`src/rtl/timer_pkg.sv`:
```
// timer_pkg: shared state encoding and digit width helpers for the countdown timer
package timer_pkg;
  typedef enum logic [1:0] {IDLE, RUN, PAUSE, EXPIRED} timer_state_t;
  localparam int SEC_W = $clog2(60);
  localparam int MIN_W = $clog2(60);
  function automatic int digit_w(input int limit);
    return $clog2(limit);
  endfunction
endpackage

```
`src/rtl/countdown_timer_down_counter.sv`:
```
// down_counter_foo: one loadable down-counting digit field that wraps 0 -> LIMIT-1
module down_counter_foo #(
  parameter int LIMIT = 60,
  parameter int W = $clog2(LIMIT)
) (
  input  logic         iClk,
  input  logic         iRst,
  input  logic         iEn,
  input  logic         iLoad,
  input  logic [W-1:0] iLoadVal,
  output logic [W-1:0] oValue,
  output logic         oBorrow
);
  always_ff @(posedge iClk or posedge iRst)
    if (iRst) oValue <= '0;
    else if (iLoad) oValue <= iLoadVal;
    else if (iEn) oValue <= (oValue == '0) ? W'(LIMIT - 1) : oValue - 1'b1;
  assign oBorrow = iEn && (oValue == '0);
endmodule

```
`src/rtl/countdown_timer.sv`:
```
// countdown_timer: MM:SS countdown driven by a 1 Hz strobe, with run/pause control
// and a registered expiry pulse and level.
module countdown_timer
  import timer_pkg::*;
#(
  parameter int SEC_LIMIT = 60,
  parameter int MIN_LIMIT = 60
) (
  input  logic                         iClk,
  input  logic                         iRst,
  input  logic                         iTick,
  input  logic                         iLoad,
  input  logic [$clog2(MIN_LIMIT)-1:0] iLoadMin,
  input  logic [$clog2(SEC_LIMIT)-1:0] iLoadSec,
  input  logic                         iStart,
  input  logic                         iStop,
  output logic [$clog2(MIN_LIMIT)-1:0] oMin,
  output logic [$clog2(SEC_LIMIT)-1:0] oSec,
  output logic                         oRunning,
  output logic                         oDone,
  output logic                         oExpired
);
  localparam int SW = digit_w(SEC_LIMIT);
  localparam int MW = digit_w(MIN_LIMIT);
  timer_state_t r_state, w_next;
  logic w_nz, w_go, w_dec, w_last, w_load, w_sec_borrow, w_min_borrow;
  logic [SW-1:0] w_lsec;
  logic [MW-1:0] w_lmin;
  assign w_nz   = (oMin != '0) || (oSec != '0);
  assign w_load = iLoad && (r_state != RUN);
  assign w_go   = iStart && !iStop && !iLoad && w_nz;
  assign w_dec  = (r_state == RUN) && iTick && !iStop && w_nz;
  assign w_last = w_dec && (oMin == '0) && (oSec == SW'(1));
  assign w_lsec = (int'(iLoadSec) >= SEC_LIMIT) ? SW'(SEC_LIMIT - 1) : iLoadSec;
  assign w_lmin = (int'(iLoadMin) >= MIN_LIMIT) ? MW'(MIN_LIMIT - 1) : iLoadMin;
  // Minutes borrow can only fire if the zero guard failed; treat it as expiry too.
  always_comb
    w_next = (r_state == IDLE && w_go)                         ? RUN     :
             (r_state == RUN && iStop)                          ? PAUSE   :
             (r_state == RUN && (w_last || w_min_borrow))       ? EXPIRED :
             (r_state == PAUSE && w_go)                         ? RUN     :
             (r_state == EXPIRED && iLoad)                      ? IDLE    : r_state;
  always_ff @(posedge iClk or posedge iRst)
    if (iRst) begin
      r_state  <= IDLE;
      oRunning <= 1'b0;
      oDone    <= 1'b0;
      oExpired <= 1'b0;
    end else begin
      r_state  <= w_next;
      oRunning <= (w_next == RUN);
      oDone    <= w_last;
      oExpired <= (w_next == EXPIRED);
    end
  down_counter_foo #(.LIMIT(SEC_LIMIT), .W(SW)) u_sec (
    .iClk(iClk), .iRst(iRst), .iEn(w_dec), .iLoad(w_load),
    .iLoadVal(w_lsec), .oValue(oSec), .oBorrow(w_sec_borrow)
  );
  down_counter_foo #(.LIMIT(MIN_LIMIT), .W(MW)) u_min (
    .iClk(iClk), .iRst(iRst), .iEn(w_sec_borrow), .iLoad(w_load),
    .iLoadVal(w_lmin), .oValue(oMin), .oBorrow(w_min_borrow)
  );
endmodule

```
`config.mk`:
```
export PLATFORM = ihp-sg13g2
export DESIGN_NAME = countdown_timer
export DESIGN_NICKNAME = d
export VERILOG_FILES = /design/src/rtl/timer_pkg.sv /design/src/rtl/countdown_timer_down_counter.sv /design/src/rtl/countdown_timer.sv
export SDC_FILE = /design/constraint.sdc
export NUM_CORES = 1
export LEC_CHECK = 0
export BUFFER_PORTS_ARGS = -buffer_cell sg13g2_buf_4
export CAP_MARGIN = 5
export CORE_MARGIN = 22
export CORE_UTILIZATION = 39
export CTS_BUF_LIST = sg13g2_buf_16
export CTS_CLUSTER_SIZE = 6
export DETAILED_ROUTE_END_ITERATION = 6
export GPL_ROUTABILITY_DRIVEN = 0
export GPL_TIMING_DRIVEN = 0
export PLACE_DENSITY_LB_ADDON = 0.3
export SYNTH_ARGS = -nofsm -noshare
export SYNTH_HDL_FRONTEND = slang
export SYNTH_SLANG_ARGS = --single-unit
```
`constraint.sdc`:
```
create_clock -name iClk -period 1.3 [get_ports iClk]
set_input_delay 0.26 -clock iClk [delete_from_list [all_inputs] [get_ports iClk]]
set_output_delay 0.26 -clock iClk [all_outputs]
set_load 0.01 [all_outputs]
```
* After elaboration in Yosys (flattened, before gate mapping) *
Index checks and enable logic that the tools add are counted.

word-level totals
  input bits = 18
  output and inout bits = 15
  register bits after elaboration = 17
  word-level logic and storage cells = 57

operators by class
  add/sub/neg operators = 2
  magnitude comparators = 2
  muxes and demuxes = 13
  eq/ne operators = 7
  reductions and logical operators = 27

operators with widths
  operator               count
  $mux W6                8
  $logic_and A1 B1 Y1    16
  $ge A6 B6 Y1 const B   2
  $logic_not A6 Y1       2
  $reduce_bool A6 Y1     2
  $sub A6 B1 Y6 const B  2
  $mux W2                5
  $eq A2 B2 Y1 const B   3
  $eq A6 B1 Y1 const B   1
  $eq A2 B1 Y1 const B   2
  $reduce_bool A2 Y1     2
  $logic_not A1 Y1       2
  $logic_not A2 Y1       1
  $logic_or A1 B1 Y1     2
  $ne A2 B1 Y1 const B   1

* Depth between registers and ports, before layout *
Gate-level depths: netlist of run 1.

  depth after elaboration = 12
  depth in mapped cells = 5
  gate-level depth less buffers = 5

* Cells and area by module *
A second synthesis of run 1 with hierarchy kept.

unflattened totals
  cells, all modules = 119
  area total of the unflattened synthesis = 1,843.4 um^2

by module, submodules not included
  module            area each (um^2)  times used  sequential area each (um^2)  cells an instance
  down_counter_foo  586.0             2           293.9                        35
  countdown_timer   671.3             1           244.9                        49

* Worst setup path after synthesis of run 1 *
OpenSTA, ideal clock, no wires.

  kind = register to register
  start = register u_min.oValue[0]
  end = register oExpired
  stages on the path, launching flop included = 5
  path buffers = 0
  slack = 0.236 ns
  library setup time = 0.138 ns
  required time = 1.162 ns
  clock period less this slack = 1.064 ns
  arrival = 0.926 ns
  path through = dfrbpq_1 or4_1 nor4_2 nand3_1 a221oi_1

on the way
  word-level cells in the longest chain between the ends = 11
  elaborated cells between the ends (all ways) = 18
  those cells by class = 1 x eq/ne; 4 x mux; 13 x reduce/logical

ends and longest elaborated chain
  element                                                      line                                                       text
  start, declared                                              countdown_timer_down_counter.sv:11                         output logic [W-1:0] oValue,
  start signal, assigned                                       countdown_timer_down_counter.sv:16                         else if (iLoad) oValue <= iLoadVal;
  start signal, assigned                                       countdown_timer_down_counter.sv:17                         else if (iEn) oValue <= (oValue == '0) ? W'(LIMIT - 1) : oValue - 1'b1;
  $reduce_bool A6 Y1                                           countdown_timer.sv:29                                      assign w_nz = (oMin != '0) || (oSec != '0);
  $logic_or A1 B1 Y1                                           countdown_timer.sv:29
  $logic_and A1 B1 Y1                                          countdown_timer.sv:32                                      assign w_dec = (r_state == RUN) && iTick && !iStop && w_nz;
  $logic_and A1 B1 Y1, on equally long branches (2 in series)  countdown_timer.sv:33, countdown_timer_down_counter.sv:18
  $logic_or A1 B1 Y1                                           countdown_timer.sv:40                                      (r_state == RUN && (w_last || w_min_borrow)) ? EXPIRED :
  $logic_and A1 B1 Y1                                          countdown_timer.sv:40
  $mux W2                                                      countdown_timer.sv:40
  $mux W2                                                      countdown_timer.sv:39                                      (r_state == RUN && iStop) ? PAUSE :
  $mux W2 (*)                                                  countdown_timer.sv:38                                      w_next = (r_state == IDLE && w_go) ? RUN :
  $eq A2 B2 Y1 (*)                                             countdown_timer.sv:53                                      oExpired <= (w_next == EXPIRED);
  end signal, assigned                                         countdown_timer.sv:53
  end, declared                                                countdown_timer.sv:21                                      output logic oExpired

Every way passes the cells marked *; elsewhere a longest branch is shown, timed or not.
A chain may end at the register's enable or synchronous reset.

* Final worst setup path of run 1 *
  start = register r_state[0]
  end = register u_sec.oValue[5]

on the way
  word-level cells in the longest chain between the ends = 5
  elaborated cells between the ends (all ways) = 8
  those cells by class = 2 x eq/ne; 1 x mux; 5 x reduce/logical

ends and longest elaborated chain
  element                            line                                text
  start, declared                    countdown_timer.sv:25               timer_state_t r_state, w_next;
  start signal, assigned             countdown_timer.sv:50               r_state <= w_next;
  $eq A2 B1 Y1                       countdown_timer.sv:32
  $logic_and A1 B1 Y1 (3 in series)  countdown_timer.sv:32
  $reduce_bool A2 Y1 (no line)       --
  end signal, assigned               countdown_timer_down_counter.sv:16
  end signal, assigned               countdown_timer_down_counter.sv:17
  end, declared                      countdown_timer_down_counter.sv:11

Parallel ways exist; a longest one is shown, timed or not.

==> run_results.csv, run 1 <==
group,metric,value,unit
timing,fin_crit,1.22,ns
cells_and_area,fin_cells,185,
drt,viasPerCell,6.73,
placement,dp_hpwl,3.86,mm
setup_path,cp_cell_sequence,"nor2b_2 > buf_1 > nor2_1 > buf_1 > buf_1 > nor2_1 > a221oi_1",
timing,fmax,821,MHz
setup_path,critPathLaunchType,"register",
placement,io_buffers,32,
cells_and_area,fillCellCount,269,
power_and_ir_drop,p_leak,147,nW
timing,rsz0062_at_grt,"false",
placement,placed_cell_area,2450,um2
drt,drt_iter0_drc,74,
global_routing,grt_pass1_vias,1136,
drt,firstDrtPassIters,4,
floorplan,taps,0,
drt,routedWlPerCell,27.2,um
setup_path,path_buf_inv,3,
yosys,synth_seq_cells,17,
timing,timing.final.crit_share,93.7,%
yosys,ys_warn_count,1,
timing,final_hold_viol_count,0,
setup_path,critical_path.most_common_cell,"buf_1",
floorplan,die-area,13200,um2
timing,drv_slew,0,
cells_and_area,final_area,2760,um2
timing,tns,0,ns
run_status,status,"completed",
drt,drcViolationCount,0,
yosys,syn_nets,151,
power_and_ir_drop,power_switching_share,21.0,%
yosys,ys_types,26,
global_routing,grt_pass1_wl,7.53,mm
floorplan,row_count,18,
power_and_ir_drop,ir_worst_vdd,0.00508,V
cts,path_clk_slew,0.02,ns
setup_path,critPathMaxFanout,8,
setup_path,critPathKind,"reg2reg",
yosys,yosysTopAreaCell,"dfrbpq_1",
drt,route.antenna.remaining_nets,0,
floorplan,start_util,40.7,%
cts,clk_latency,0.13,ns
cts,cts.sinks,17,
yosys,synthCells,133,
setup_path,critical_path.top_delay_family,"buffers and inverters",
timing,tightest_slew,0.259,ns
cells_and_area,drive_above_1_share,24.3,%
power_and_ir_drop,p_per_area,696,nW/um2
worst_hold_path,min_path_type,"in2reg",
setup_path,cpMaxStageDelayCell,"dfrbpq_1",
cells_and_area,syn_to_final_growth,41.2,%
timing,slew_headroom,89.7,%
drt,num_vias,1245,
floorplan,top_level_ports,33,
cts,cts_buffer_depth,2,
cts,tritoncts,"built",
global_routing,antenna_found_initial,0,
global_routing,grt_overflow,0,
timing,drv_fanout,0,
cells_and_area,layout_common_cells,"buf_4 (33), dfrbpq_1 (17), inv_1 (14)",
power_and_ir_drop,power.switching,0.403,mW
setup_path,endpoint_kind,"register",
yosys,ys_seq_area_share,42.6,%
yosys,netlist_area,1950,um2
cts,clock-root-buffer,"buf_16",
setup_path,critPathRequiredTime,1.29,ns
run,maxCapViolations,0,
global_routing,grt_max_degree,9,
floorplan,die_w,115,um
power_and_ir_drop,seqPwrFrac,45.2,%
cts,htreeDepth,2,
yosys,synth_area_leaders,"dfrbpq_1 (43%), o21ai_1 (6.0%), a21oi_1 (5.1%)",
power_and_ir_drop,p_int,1.52,mW
timing,setup_viol,0,
drt,routed_wl,5.02,mm
global_routing,grt_usage,5.52,%
timing,skew,0.00124,ns
cells_and_area,final_common_cell,"buf_4",
cells_and_area,fin_nets,202,
timing,whs,0.285,ns
floorplan,die-height,115,um
power_and_ir_drop,p_comb_share,15.5,%
setup_path,worst_path_largest_cell_delay,0.21,ns
yosys,yosysTopAreaCellShare,42.6,%
cts,holdBufCountCts,0,
setup_path,cp.arrival,1.21,ns
cells_and_area,diodes,0,
yosys,syn_area_per_cell,14.7,um2
cts,numCtsBuffers,5,
setup_path,ff2ff_setup_slack,0.08,ns
floorplan,core_area,4800,um2
power_and_ir_drop,clkPwrFrac,39.3,%
placement,place_inst,170,
registers in the layout, indices dropped and copies added (netlist names):
| register | cells |
|---|---|
| oDone | 1 |
| oRunning | 1 |
| u_sec.oValue | 6 |
| r_state | 2 |
| u_min.oValue | 6 |
| oExpired | 1 |
worst reg2reg max path, stage delays in order, from the launching register on:
cell and delay [ns]:
dfrbpq_1 0.21, nor2b_2 0.11, buf_1 0.11, nor2_1 0.10
buf_1 0.14, buf_1 0.20, nor2_1 0.07, a221oi_1 0.14
per-stage QoR:
stage	utilization, %	setup slack (ns)	total power, mW
floorplan	-	0.236	0.997
global placement	50.4	0.0719	1.14
detailed placement	51.1	0.0282	1.16
CTS	56.2	0.0231	1.93
global route	57.5	0.00424	2.00
finish	57.5	0.0814	1.92
layer usage:
metal	global-route usage [%]	routed length, um
Metal5	0	0
Metal4	0.227	378
Metal3	7.69	2130
Metal2	15.2	2510
cells in the mapped netlist, drive strengths merged:
library cell  instances
nor2                 11
buf                   3
dfrbpq               17
nand3b                1
and4                  4
nand3                 9
or4                   4
nand2b                3
nand2                10
nor2b                 3
a21o                  5
mux2                  1
o21ai                13
or2                   1
a22oi                 3
a221oi                3
or3                   1
nand4                 4
and2                  2
inv                  11
nor4                  4
nor3                  9
a21oi                11
what timing repair did:
action                                  4_1_cts  5_1_grt
setup buffers                                 0        7
endpoints found under the setup margin        0        4
gates resized for setup                       0        1
cells by family (layout without fill, tap and decap cells):
kind of cell,count (synthesis),after routing,share of synthesized area (%)
and+or+nand+nor,66,66,33.9
buffers and inverters,14,66,4.27
muxes,1,1,0.929
DFF,17,17,42.6
AOI/OAI and AO/OA,35,35,18.3
power groups by stage:
stage | registers [mW] | clock network [mW] | logic [mW]
CTS | 0.868 | 0.766 | 0.293
detailed placement | 0.871 | 0 | 0.291
finish | 0.868 | 0.755 | 0.298
global route | 0.878 | 0.791 | 0.329
floorplan | 0.865 | 0 | 0.131
global placement | 0.867 | 0 | 0.278
final timing paths:
path | from | end | depth (start not counted)
max in group asynchronous | iRst | oRunning | 4
max | r_state[0] | u_sec.oValue[5] | 7
min in group asynchronous | iRst | u_sec.oValue[5] | 2
max reg2reg | r_state[0] | u_sec.oValue[5] | 7
min reg2reg | u_min.oValue[5] | u_min.oValue[5] | 2
min | iStop | oRunning | 2
layout make-up:
class / instances / area [um2] / area share (%)
inverter: 11 / 59.9 / 2.17
sequential: 17 / 833 / 30.2
buffer: 3 / 23.6 / 0.855
clock buffer: 5 / 227 / 8.22
timing repair buffer: 44 / 562 / 20.4
clock inverter: 3 / 16.3 / 0.592
multi-input combinational: 102 / 1040 / 37.6
No activity file was read; power rests on OpenSTA's default activity.
==> run 2: changes to the inputs <==
--- a/config.mk
+++ b/config.mk
@@ -7,11 +7,11 @@
 export LEC_CHECK = 0
 export BUFFER_PORTS_ARGS = -buffer_cell sg13g2_buf_4
 export CAP_MARGIN = 5
-export CORE_MARGIN = 22
-export CORE_UTILIZATION = 39
+export CORE_AREA = 22 22 85 88
 export CTS_BUF_LIST = sg13g2_buf_16
 export CTS_CLUSTER_SIZE = 6
 export DETAILED_ROUTE_END_ITERATION = 6
+export DIE_AREA = 0 0 107 110
 export GPL_ROUTABILITY_DRIVEN = 0
 export GPL_TIMING_DRIVEN = 0
 export PLACE_DENSITY_LB_ADDON = 0.3
==> constraint.sdc (replaced) <==
create_clock -name iClk -period 1.5 [get_ports iClk]
set_input_delay 0.3 -clock iClk [delete_from_list [all_inputs] [get_ports iClk]]
set_output_delay 0.3 -clock iClk [all_outputs]
set_load 0.01 [all_outputs]
==> run_results.csv, run 2 (synthesis results as in run 1) <==
group,metric,value,unit
drt,drcViolationCount,0,
cts,path_clk_slew,0.02,ns
worst_hold_path,min_from,"iStop",
floorplan,die-height,110,um
drt,route.antenna.remaining_nets,0,
cts,tritoncts,"built",
drt,drt_iter0_drc,127,
timing,whs,0.325,ns
cts,cts.sinks,17,
floorplan,die_w,107,um
run_status,status,"completed",
cells_and_area,drive_above_1_share,23.6,%
timing,rsz0062_at_grt,"false",
floorplan,top_level_ports,33,
cts,post_cts.repair.setup_buffers,0,
setup_path,critical_path.most_common_cell,"buf_1",
cells_and_area,diodes,0,
cts,clock-root-buffer,"buf_16",
cts,holdBufCountCts,0,
floorplan,core_area,4040,um2
floorplan,die-area,11800,um2
cells_and_area,syn_to_final_growth,38.1,%
timing,final_hold_viol_count,0,
global_routing,grt_pass1_wl,7.34,mm
drt,dr_wl_metal4,301,um
placement,dp_hpwl,3.76,mm
drt,metal2_length,2.38,mm
cells_and_area,final_area,2700,um2
run,maxCapViolations,0,
floorplan,taps,0,
placement,io_buffers,32,
drt,firstDrtPassIters,4,
timing,skew,0.000703,ns
drt,routed_wl,4.64,mm
cells_and_area,postLayoutCoreUtil,66.8,%
setup_path,rr_worst_depth,6,
setup_path,critPathMaxFanout,8,
worst_hold_path,min_path_type,"in2reg",
cells_and_area,fin_nets,195,
drt,num_vias,1181,
cts,htreeDepth,2,
cells_and_area,final_common_cell,"buf_4",
setup_path,cp_cell_sequence,"nor2b_2 > buf_1 > buf_1 > nand4_1 > o21ai_1 > a22oi_1",
floorplan,start_util,48.4,%
timing,setup_viol,0,
cts,clk_latency,0.13,ns
cts,cts_buffer_depth,2,
global_routing,grt_usage,5.89,%
cells_and_area,layout_common_cells,"buf_4 (32), dfrbpq_1 (17), inv_1 (14)",
timing,fin_crit,1.31,ns
setup_path,critPathRequiredTime,1.50,ns
timing,tns,0,ns
setup_path,cpMaxStageDelayCell,"dfrbpq_1",
cells_and_area,fillCellCount,206,
worst_hold_path,whs_path_depth,2,
setup_path,startpoint,"r_state[0]",
power_and_ir_drop,p_leak,104,nW
setup_path,cp.arrival,1.31,ns
drt,dr_wl_metal3,1.96,mm
timing,timing.final.crit_share,87.5,%
global_routing,antenna_found_initial,0,
timing,slew_headroom,87.6,%
setup_path,worst_path_largest_cell_delay,0.22,ns
global_routing,grt_overflow,0,
cells_and_area,top_regs,"u_min.oValue: 6 flops, u_sec.oValue: 6 flops, r_state: 2 flops",
setup_path,critPathKind,"reg2reg",
drt,viasPerCell,6.63,
setup_path,endpoint_kind,"register",
cts,ctsResizeCount,0,
power_and_ir_drop,p_per_area,611,nW/um2
global_routing,grt_max_degree,9,
global_routing,grt_pass1_vias,1123,
timing,drv_slew,0,
drt,routed.top_layer,"Metal4",
floorplan,row_count,17,
setup_path,r2r-start,"r_state[0]",
timing,fmax,762,MHz
cts,numCtsBuffers,5,
placement,placed_cell_area,2450,um2
power_and_ir_drop,ir_worst_vdd,0.00296,V
drt,routedWlPerCell,26.1,um
timing,tightest_slew,0.311,ns
timing,drv_fanout,0,
setup_path,critPathLaunchType,"register",
-- run 2: changes by cell type in the layout (fill, tap and decap cells not counted), sizes merged --
cell and change:
buf -7
-- run 2: layout make-up --
class / instances / area [um2] / share of cell area, %
Inverter: 11 / 59.9 / 2.22
Timing Repair Buffer: 37 / 501 / 18.6
Sequential cell: 17 / 833 / 30.9
Clock inverter: 3 / 16.3 / 0.605
Clock buffer: 5 / 227 / 8.41
Buffer: 3 / 23.6 / 0.874
Multi-Input combinational cell: 102 / 1040 / 38.5
-- run 2: routing by layer --
metal	GRT usage, %	vias up
Metal1	-	595
Metal5	0	-
Metal2	16.3	530
Metal3	8.12	56
Metal4	0	0
-- run 2: path summary, 6_finish.rpt --
check                             endpoint  slack [ns]
max                        u_min.oValue[4]        0.19
min                               oRunning        0.33
max reg2reg                u_min.oValue[4]        0.19
min reg2reg                u_min.oValue[5]        0.34
max in group asynchronous  u_min.oValue[2]        0.48
min in group asynchronous  u_sec.oValue[5]        0.43
-- run 2: worst max-delay path, delay by kind of cell (launching register included) --
| kind | cells | cell delay [ns] |
|---|---|---|
| buffers and inverters | 2 | 0.33 |
| AOI/OAI and AO/OA | 2 | 0.22 |
| DFF | 1 | 0.22 |
| and+or+nand+nor | 2 | 0.41 |
-- run 2: stage by stage --
stage	instances	worst slack (ns)	power, mW
floorplan	133	0.421	0.864
global placement	165	0.240	0.990
detailed placement	170	0.210	1.01
CTS	178	0.193	1.66
global route	178	0.0293	1.71
finish	178	0.187	1.65
-- run 2: where the power goes --
group / internal [mW] / switching (mW) / total [mW]
logic: 0.132 / 0.118 / 0.250
clock network: 0.490 / 0.157 / 0.647
registers: 0.690 / 0.0618 / 0.752
==> run 3: changes to the inputs <==
--- a/config.mk
+++ b/config.mk
@@ -15,6 +15,7 @@
 export GPL_ROUTABILITY_DRIVEN = 0
 export GPL_TIMING_DRIVEN = 0
 export PLACE_DENSITY_LB_ADDON = 0.3
+export RECOVER_POWER = 100
 export SYNTH_ARGS = -nofsm -noshare
 export SYNTH_HDL_FRONTEND = slang
 export SYNTH_SLANG_ARGS = --single-unit
==> run_results.csv, run 3 (synthesis results as in run 1) <==
group,metric,value,unit
cells_and_area,final_area,2640,um2
power_and_ir_drop,power.switching,0.335,mW
cts,holdBufCountCts,0,
cts,clk_latency,0.13,ns
timing,timing.final.crit_share,93.5,%
cts,cts.sinks,17,
cts,post_cts.repair.setup_buffers,0,
power_and_ir_drop,seqPwrFrac,45.9,%
floorplan,top_level_ports,33,
power_and_ir_drop,power,1.63,mW
power_and_ir_drop,clkPwrFrac,39.8,%
placement,placed_cell_area,2450,um2
floorplan,die-height,110,um
timing,drv_fanout,0,
run_status,status,"completed",
setup_path,critical_path.top_delay_family,"simple AND/OR/NAND/NOR gates",
cts,clock-root-buffer,"buf_16",
timing,slew_headroom,85.9,%
drt,firstDrtPassIters,4,
cells_and_area,top_regs,"u_min.oValue: 6 flops, u_sec.oValue: 6 flops, r_state: 2 flops",
setup_path,cp.arrival,1.39,ns
worst_hold_path,min_path_type,"in2reg",
floorplan,taps,0,
run,maxCapViolations,0,
floorplan,die_w,107,um
cells_and_area,fin_cells,178,
cts,tritoncts,"built",
global_routing,grt_pass1_vias,1123,
timing,fmax,713,MHz
cts,numCtsBuffers,5,
floorplan,start_util,48.4,%
power_and_ir_drop,p_leak,104,nW
setup_path,endpoint_kind,"register",
floorplan,die-area,11800,um2
power_and_ir_drop,p_int,1.30,mW
placement,io_buffers,32,
cells_and_area,final_common_cell,"dfrbpq_1",
global_routing,antenna_found_initial,0,
setup_path,critPathLaunchType,"register",
setup_path,cp_cell_sequence,"or4_1 > nor4_1 > nand3_1 > a221oi_1",
cells_and_area,syn_to_final_growth,35.2,%
setup_path,critPathMaxFanout,8,
power_and_ir_drop,p_comb_share,14.3,%
drt,drt_iter0_drc,119,
setup_path,critPathKind,"reg2reg",
timing,setup_viol,0,
cts,cts_buffer_depth,2,
global_routing,grt_pass1_wl,7.34,mm
global_routing,grt_usage,5.89,%
setup_path,critPathRequiredTime,1.49,ns
floorplan,core_area,4040,um2
placement,pre_cts_slack,0.210,ns
timing,final_hold_viol_count,0,
global_routing,grt_overflow,0,
cells_and_area,postLayoutCoreUtil,65.4,%
power_and_ir_drop,p_per_area,617,nW/um2
cts,ctsResizeCount,0,
drt,routed_wl,4.71,mm
setup_path,path_buf_inv,0,
timing,tightest_slew,0.352,ns
floorplan,row_count,17,
cells_and_area,diodes,0,
cts,path_clk_slew,0.02,ns
placement,place_inst,170,
timing,rsz0062_at_grt,"false",
placement,dp_hpwl,3.76,mm
timing,fin_crit,1.40,ns
cells_and_area,drive_above_1_share,12.9,%
cells_and_area,layout_common_cells,"dfrbpq_1 (17), buf_4 (15), buf_1 (14), inv_1 (14), o21ai_1 (13)",
drt,num_vias,1181,
timing,tns,0,ns
global_routing,grt_max_degree,9,
timing,whs,0.324,ns
setup_path,worst_path_largest_cell_delay,0.33,ns
power_and_ir_drop,power_switching_share,20.5,%
power_and_ir_drop,ir_worst_vdd,0.00295,V
timing,finalWorstSetupSlack,0.0980,ns
setup_path,cpMaxStageDelayCell,"nor4_1",
drt,route.antenna.remaining_nets,0,
drt,routedWlPerCell,26.5,um
drt,drcViolationCount,0,
timing,drv_slew,0,
cts,htreeDepth,2,
cells_and_area,fin_nets,195,
timing,skew,0.00140,ns
drt,viasPerCell,6.63,
[run 3: changes by cell type in the layout (fill, tap and decap cells not counted)]
| cell | previous run | this run |
|---|---|---|
| buf_1 | 7 | 14 |
| buf_2 | 1 | 0 |
| buf_4 | 32 | 15 |
| dlygate4sd2_1 | 0 | 11 |
| nor4_1 | 1 | 2 |
| nor4_2 | 3 | 2 |
[run 3: path summary, 6_finish.rpt]
| kind | start | endpoint | slack (ns) | depth (start not counted) |
|---|---|---|---|---|
| worst max-delay path | u_min.oValue[0] | oExpired | 0.1 | 4 |
| min in group asynchronous | iRst | u_sec.oValue[4] | 0.58 | 2 |
| worst min register to register | u_min.oValue[5] | u_min.oValue[5] | 0.34 | 2 |
| worst min-delay path | iStop | oRunning | 0.32 | 2 |
| worst max register to register | u_min.oValue[0] | oExpired | 0.1 | 4 |
| max in group asynchronous | iRst | u_min.oValue[2] | 0.33 | 4 |
[run 3: per-layer routing]
layer / GRT usage [%] / vias to the layer above / wire, um
Metal3: 8.12 / 35 / 2030
Metal4: 0 / 0 / 165
Metal5: 0 / - / 0
Metal2: 16.3 / 551 / 2520
Metal1: - / 595 / -
[run 3: worst reg2reg max path, delay by kind of cell, from the launching register on]
kind,cells,stage delay (ns)
AND/OR/NAND/NOR,3,0.87
flip-flops,1,0.24
AO/OA/AOI/OAI,1,0.16
[run 3: power by group through the flow]
stage | logic [mW] | registers, mW | clock network [mW]
floorplan | 0.114 | 0.750 | 0
global placement | 0.239 | 0.751 | 0
detailed placement | 0.252 | 0.755 | 0
CTS | 0.253 | 0.752 | 0.656
global route | 0.261 | 0.757 | 0.673
finish | 0.234 | 0.748 | 0.649
[run 3: layout make-up]
type / instances / area [um2]
Multi-Input combinational cell: 102 / 1030
Fill cell: 213 / 1400
Inverter: 11 / 59.9
Buffer: 3 / 21.8
Sequential cell: 17 / 833
Clock inverter: 3 / 16.3
Clock buffer: 5 / 227
Timing Repair Buffer: 37 / 457
